`src/rtl/mult_share_arbiter.sv`:
```
// Round-robin sharing of one 4x4 signed Booth/Brent-Kung multiplier between NREQ requesters.
// Two-stage datapath with tagged result FIFO; MULT_ARB_PERF_EN adds per-requester grant counters.

module mult4s_booth4_brentkung (
  input  logic signed [3:0] a,
  input  logic signed [3:0] b,
  output logic signed [7:0] p
);

  logic [7:0] a_ext;
  logic [7:0] pp0;
  logic [7:0] pp1_raw;
  logic [7:0] pp1;
  logic [7:0] g;
  logic [7:0] pr;
  logic [7:0] c;
  logic g10, p10, g32, p32, g54, p54;
  logic g30, p30, g50, g20, g40, g60;

  function automatic logic [7:0] booth_pp(input logic [2:0] grp, input logic [7:0] x);
    logic [7:0] val;
    val = 8'h00;
    case (grp)
      3'b001, 3'b010: val = x;
      3'b011:         val = x << 1;
      3'b100:         val = ~(x << 1) + 8'd1;
      3'b101, 3'b110: val = ~x + 8'd1;
      default:        val = 8'h00;
    endcase
    return val;
  endfunction

  assign a_ext   = {{4{a[3]}}, a};
  assign pp0     = booth_pp({b[1:0], 1'b0}, a_ext);
  assign pp1_raw = booth_pp(b[3:1], a_ext);
  assign pp1     = {pp1_raw[5:0], 2'b00};

  assign g  = pp0 & pp1;
  assign pr = pp0 ^ pp1;

  // Brent-Kung prefix tree: up-sweep on pairs, then fill-in of the odd spans.
  assign g10 = g[1] | (pr[1] & g[0]);
  assign p10 = pr[1] & pr[0];
  assign g32 = g[3] | (pr[3] & g[2]);
  assign p32 = pr[3] & pr[2];
  assign g54 = g[5] | (pr[5] & g[4]);
  assign p54 = pr[5] & pr[4];
  assign g30 = g32 | (p32 & g10);
  assign p30 = p32 & p10;
  assign g50 = g54 | (p54 & g30);
  assign g20 = g[2] | (pr[2] & g10);
  assign g40 = g[4] | (pr[4] & g30);
  assign g60 = g[6] | (pr[6] & g50);

  assign c = {g60, g50, g40, g30, g20, g10, g[0], 1'b0};
  assign p = pr ^ c;

endmodule

module mult_share_arbiter #(
  parameter  int NREQ       = 4,
  parameter  int FIFO_DEPTH = 4,
  localparam int IDW        = $clog2(NREQ)
) (
  input  logic              clk,
  input  logic              rst_n,
  input  logic [NREQ-1:0]   req_valid,
  output logic [NREQ-1:0]   req_ready,
  input  logic [4*NREQ-1:0] req_multiplicand,
  input  logic [4*NREQ-1:0] req_multiplier,
  output logic              rsp_valid,
  input  logic              rsp_ready,
  output logic [IDW-1:0]    rsp_id,
  output logic [7:0]        rsp_product
`ifdef MULT_ARB_PERF_EN
  ,
  output logic [16*NREQ-1:0] grant_count
`endif
);

  localparam int AW = $clog2(FIFO_DEPTH);
  localparam int CW = AW + 1;

  logic [IDW-1:0] rr_ptr;
  logic [IDW:0]   scan_idx;
  logic [NREQ-1:0] grant_vec;
  logic [IDW-1:0] grant_id;
  logic           grant_any;
  logic [CW:0]    occupancy;
  logic           issue_ok;
  logic [3:0]     sel_a;
  logic [3:0]     sel_b;

  logic                s1_valid;
  logic [IDW-1:0]      s1_id;
  logic signed [3:0]   s1_a;
  logic signed [3:0]   s1_b;
  logic signed [7:0]   mult_p;

  logic                s2_valid;
  logic [IDW-1:0]      s2_id;
  logic [7:0]          s2_p;

  logic [7:0]     fifo_prod [FIFO_DEPTH];
  logic [IDW-1:0] fifo_id   [FIFO_DEPTH];
  logic [AW-1:0]  wr_ptr;
  logic [AW-1:0]  rd_ptr;
  logic [CW-1:0]  fifo_count;
  logic           push;
  logic           pop;

  // Same-cycle pops are deliberately not credited, so a full pipe never over-issues.
  assign occupancy = (CW+1)'(s1_valid) + (CW+1)'(s2_valid) + (CW+1)'(fifo_count);
  assign issue_ok  = rst_n && (occupancy < (CW+1)'(FIFO_DEPTH));

  always_comb begin
    grant_vec = '0;
    grant_id  = '0;
    grant_any = 1'b0;
    scan_idx  = '0;
    if (issue_ok) begin
      for (int k = 0; k < NREQ; k++) begin
        scan_idx = {1'b0, rr_ptr} + (IDW+1)'(k);
        if (scan_idx >= (IDW+1)'(NREQ)) scan_idx = scan_idx - (IDW+1)'(NREQ);
        if (!grant_any && req_valid[scan_idx[IDW-1:0]]) begin
          grant_any                     = 1'b1;
          grant_id                      = scan_idx[IDW-1:0];
          grant_vec[scan_idx[IDW-1:0]]  = 1'b1;
        end
      end
    end
  end

  assign req_ready = grant_vec;

  always_comb begin
    sel_a = '0;
    sel_b = '0;
    for (int k = 0; k < NREQ; k++) begin
      if (grant_id == IDW'(k)) begin
        sel_a = req_multiplicand[4*k +: 4];
        sel_b = req_multiplier[4*k +: 4];
      end
    end
  end

  always_ff @(posedge clk or negedge rst_n) begin
    if (!rst_n) begin
      rr_ptr   <= '0;
      s1_valid <= 1'b0;
      s1_id    <= '0;
      s1_a     <= '0;
      s1_b     <= '0;
    end else begin
      s1_valid <= grant_any;
      if (grant_any) begin
        s1_id  <= grant_id;
        s1_a   <= sel_a;
        s1_b   <= sel_b;
        rr_ptr <= (grant_id == IDW'(NREQ-1)) ? '0 : grant_id + IDW'(1);
      end
    end
  end

  mult4s_booth4_brentkung u_mult (
    .a (s1_a),
    .b (s1_b),
    .p (mult_p)
  );

  always_ff @(posedge clk or negedge rst_n) begin
    if (!rst_n) begin
      s2_valid <= 1'b0;
      s2_id    <= '0;
      s2_p     <= '0;
    end else begin
      s2_valid <= s1_valid;
      s2_id    <= s1_id;
      s2_p     <= mult_p;
    end
  end

  assign push = s2_valid;
  assign pop  = rsp_valid & rsp_ready;

  always_ff @(posedge clk or negedge rst_n) begin
    if (!rst_n) begin
      wr_ptr     <= '0;
      rd_ptr     <= '0;
      fifo_count <= '0;
      for (int k = 0; k < FIFO_DEPTH; k++) begin
        fifo_prod[k] <= '0;
        fifo_id[k]   <= '0;
      end
    end else begin
      if (push) begin
        fifo_prod[wr_ptr] <= s2_p;
        fifo_id[wr_ptr]   <= s2_id;
        wr_ptr            <= wr_ptr + AW'(1);
      end
      if (pop) rd_ptr <= rd_ptr + AW'(1);
      if (push && !pop)      fifo_count <= fifo_count + CW'(1);
      else if (!push && pop) fifo_count <= fifo_count - CW'(1);
    end
  end

  assign rsp_valid   = (fifo_count != '0);
  assign rsp_id      = fifo_id[rd_ptr];
  assign rsp_product = fifo_prod[rd_ptr];

`ifdef MULT_ARB_PERF_EN
  logic [15:0] gcnt [NREQ];

  always_ff @(posedge clk or negedge rst_n) begin
    if (!rst_n) begin
      for (int k = 0; k < NREQ; k++) gcnt[k] <= '0;
    end else begin
      for (int k = 0; k < NREQ; k++) begin
        if (grant_vec[k] && gcnt[k] != 16'hFFFF) gcnt[k] <= gcnt[k] + 16'd1;
      end
    end
  end

  always_comb begin
    grant_count = '0;
    for (int k = 0; k < NREQ; k++) grant_count[16*k +: 16] = gcnt[k];
  end
`endif

endmodule

```
`config.mk`:
```
export PLATFORM = ihp-sg13g2
export DESIGN_NAME = mult_share_arbiter
export DESIGN_NICKNAME = d
export VERILOG_FILES = /design/src/rtl/mult_share_arbiter.sv
export SDC_FILE = /design/constraint.sdc
export NUM_CORES = 1
export LEC_CHECK = 0
export BUFFER_PORTS_ARGS = -buffer_cell sg13g2_buf_2
export CORE_ASPECT_RATIO = 1.25
export CORE_MARGIN = 20
export CORE_UTILIZATION = 58
export DETAILED_ROUTE_END_ITERATION = 6
export GPL_ROUTABILITY_DRIVEN = 0
export HOLD_SLACK_MARGIN = 0.1
export PLACE_DENSITY_LB_ADDON = 0.15
export SLEW_MARGIN = 5
export SYNTH_ARGS = -nofsm -noshare
export SYNTH_HDL_FRONTEND = slang
export SYNTH_SLANG_ARGS = --single-unit
```
`constraint.sdc`:
```
create_clock -name clk -period 1.55 [get_ports clk]
set_clock_uncertainty 0.05 [all_clocks]
set_input_delay 0.2325 -clock clk [delete_from_list [all_inputs] [get_ports clk]]
set_output_delay 0.2325 -clock clk [all_outputs]
set_load 0.02 [all_outputs]
```
==> results.txt <==
CTS root buf -> sg13g2_buf_4
Final Power -> 8.80 mW
Syn nets -> 407
Count of clock tree sinks -> 71
Nature of the critical path endpoint -> primary output
Top cells by area, synth -> sg13g2_dfrbpq_1, sg13g2_mux2_1, sg13g2_mux4_1
Crit path launch -> rr_ptr[1]
Number of rows in the core area -> 32
Total I/O pin count -> 54
Maximum capacitance violations -> 0
LEAKAGE -> 291 nW
Die footprint -> 23,000 sq um
Worst Tran Pin Value -> 0.270 ns
Internal reg-to-reg setup slack -> 0.06 ns
Dpl hpwl -> 9280 um
Number of DRC violations after detailed routing -> 0
Worst Path Max Fanout -> 5
PD cells -> 1050 nW/um^2
Clock Latency Late Sink -> 0.33 ns
First-pass GRT wire length -> 19,700 um
Post-route cell area -> 8380 sq um
Final Util -> 69.7%
Final number of max-transition violations -> 0
Startpoint types -> register
Wire length on Metal2 -> 7000 um
Flip-flop and latch count after synthesis -> 71
RSZ-0062 raised after global routing -> true
Sequential fraction of the synthesis area -> 48.2%
Number of failing hold endpoints at the final stage -> 0
Final-report setup violation count -> 0
# nets final -> 515
Port-buffer cells -> 53
Kind of critical path -> reg2out
Synthesized area divided by synthesized cell count -> 19.6 sq um
Layout Area Growth over Synthesis -> 16.2%
Final Routed Wirelength -> 12,600 um
Worst voltage drop across the vdd grid -> 16,000 uV
Cell taking the most area after synthesis -> sg13g2_dfrbpq_1
Vias/cell -> 6.36
Endpoint of the worst-slack reg-to-reg timing path -> s1_a[2]
Number of stages on the worst setup path -> 7
Cell with the biggest individual delay on the critical path -> sg13g2_dfrbpq_2
Largest net degree at the start of global routing -> 17
Dominant delay contributor by cell family on the critical path -> buffers and inverters
DR pass1 iterations -> 4
Cell area after placement -> 7570 sq um
Crit path required time -> 1.27 ns
Buffer levels on the longest clock path -> 2
Remaining Overflow, GRT -> 0
Status -> complete, but fails checks
Yosys synthesis warning count -> 1
Post-route setup slack -> 0.00232 ns
Leading cell type in the layout, fill and taps excluded -> sg13g2_dfrbpq_1
Count of antenna diodes in the layout -> 0
Pre-CTS WS -> 0.0622 ns
Antenna Nets Post-Route -> 0
Capturing element of the worst setup path -> req_ready[3]
Initial antenna violation count -> 0
Buffering stage count on the worst path with inverters included -> 3
Core region area -> 12,000 sq um
Worst reg2reg startpoint -> rr_ptr[1]
Violated checks -> max-fanout violations
Via count of the first global-routing pass -> 3,098
# H-tree levels -> 4
Cell Area, Synth -> 7210 sq um
Max_slew headroom -> 89.2%
Fraction of layout cells with a size suffix above 1 -> 20.3%
Achievable Freq -> 646 MHz
Initial core utilization -> 60.0%
Wirelength per Cell -> 26.1 um
DRT iter0 DRCs -> 195
Max-fanout violation count -> 1
Series of cell instances along the critical path -> buf_1, o21ai_1, a221oi_1, buf_2, nand2_2, nor2_2, buf_8
Clock buffer count from CTS -> 17
Die W -> 140 um
Clock transition at the register clock pins on the worst setup and hold paths after CTS -> 0.03 ns
Arrival time of the worst setup path -> 1.27 ns
Metal3 WL post-DR -> 5210 um
DIE HEIGHT -> 165 um
Reg2reg path depth -> 9
Tmin final -> 1.55 ns
TritonCTS clock tree -> built
Fraction of post-synthesis cell area in the top cell type by area -> 48.2%
Routed wl Metal4 -> 402 um
Delay of the slowest cell on the worst path -> 0.22 ns
Top routing layer in use -> Metal4
Synth cell types -> 36
Total vias in the final route -> 3,070
Classification of the worst-slack hold path -> in2reg
Syn Inst Count -> 368
GR Util All Layers -> 7.76%
Total number of tap cells -> 0
Crit share post-route -> 99.9%
Most frequent cells in the layout -> sg13g2_dfrbpq_1, sg13g2_buf_2, sg13g2_mux2_1, sg13g2_buf_1, sg13g2_o21ai_1
## Yosys cell counts, drive strengths merged
| cell | instances |
|---|---|
| or3 | 1 |
| nor3 | 8 |
| o21ai | 25 |
| nand3 | 11 |
| nand4 | 6 |
| nor2 | 19 |
| a22oi | 14 |
| a21o | 9 |
| xnor2 | 8 |
| nand2b | 6 |
| mux4 | 10 |
| mux2 | 48 |
| nand3b | 4 |
| xor2 | 6 |
| and4 | 3 |
| nand2 | 29 |
| dfrbpq | 71 |
| and2 | 6 |
| a21oi | 20 |
| inv | 11 |
| a221oi | 4 |
| or2 | 5 |
| and3 | 3 |
| nor2b | 11 |
| buf | 30 |
## power breakdown
| group | internal, mW | switching [mW] |
|---|---|---|
| Combinational | 1.76 | 1.53 |
| Clock | 0.794 | 0.480 |
| Sequential | 3.76 | 0.481 |
| Total | 6.31 | 2.49 |
## through the flow
stage | instances | setup TNS (ns) | hold WS [ns]
4_1_cts | 475 | 0 | 0.101
3_5_place_dp | 431 | 0 | 0.158
2_1_floorplan | 368 | 0 | 0.143
5_1_grt | 483 | -0.270 | 0.139
6_report | 483 | 0 | 0.149
3_3_place_gp | 431 | 0 | 0.153
## registers in the layout, summed over array words and instances (netlist names)
register	cells
s1_id	2
fifo_id	8
push	1
fifo_prod	32
wr_ptr	2
rr_ptr	2
fifo_count	3
s1_b	4
s2_p	8
s2_id	2
s1_valid	1
s1_a	4
rd_ptr	2
## layer usage
layer   vias to the layer above  global-route usage (%)
Metal3                       71                    11.1
Metal4                        0                  0.0209
Metal5                        -                       0
Metal1                     1600                       -
Metal2                     1399                    21.4
## cells by family (layout without fill, tap and decap cells)
family / after synthesis / count (layout) / synth area share [%]
AOI/OAI and AO/OA: 72 / 72 / 10.3
xor gates and xnor gates: 14 / 14 / 2.82
buffers and inverters: 41 / 156 / 7.17
DFF: 71 / 71 / 48.2
muxes: 58 / 58 / 17.4
and+or+nand+nor: 112 / 112 / 14.1
## worst reg2reg max path: stages (launching register included)
cell and delay [ns]:
sg13g2_dfrbpq_2 0.22, sg13g2_buf_1 0.09, sg13g2_o21ai_1 0.05, sg13g2_a221oi_1 0.18, sg13g2_buf_2 0.13, sg13g2_buf_1 0.17, sg13g2_and2_2 0.20, sg13g2_a22oi_1 0.08
sg13g2_mux2_1 0.13, sg13g2_o21ai_1 0.04
## worst min path at each step
stage                   startpoint  endpoint  slack [ns]  cells after the start
6_report        req_multiplier[10]   s1_b[2]        0.15                      4
5_1_grt        req_multiplicand[8]   s1_a[0]        0.14                      4
4_1_cts        req_multiplicand[0]   s1_a[0]        0.10                      4
3_5_place_dp              s1_id[1]  s2_id[1]        0.16                      0
3_3_place_gp              s1_id[0]  s2_id[0]        0.15                      0
2_1_floorplan             s1_id[0]  s2_id[0]        0.14                      0
## what timing repair did
item | in CTS | in global routing
resized for setup | 7 | 4
pin swaps | 4 | 6
hold buffers | 11 | 2
hold endpoints to repair | 9 | 2
setup buffers | 7 | 7
endpoints found under the setup margin | 3 | 19
## final cells by class
| cell class | instances | area [sq um] |
|---|---|---|
| inverters | 11 | 65.3 |
| multi-input cells | 256 | 3230 |
| repair buffers | 119 | 1160 |
| flip-flops and latches | 71 | 3480 |
| clock buffers | 17 | 392 |
| fillers | 545 | 3640 |
| clock inverters | 9 | 49.0 |
No activity file was read; power rests on OpenSTA's default activity.
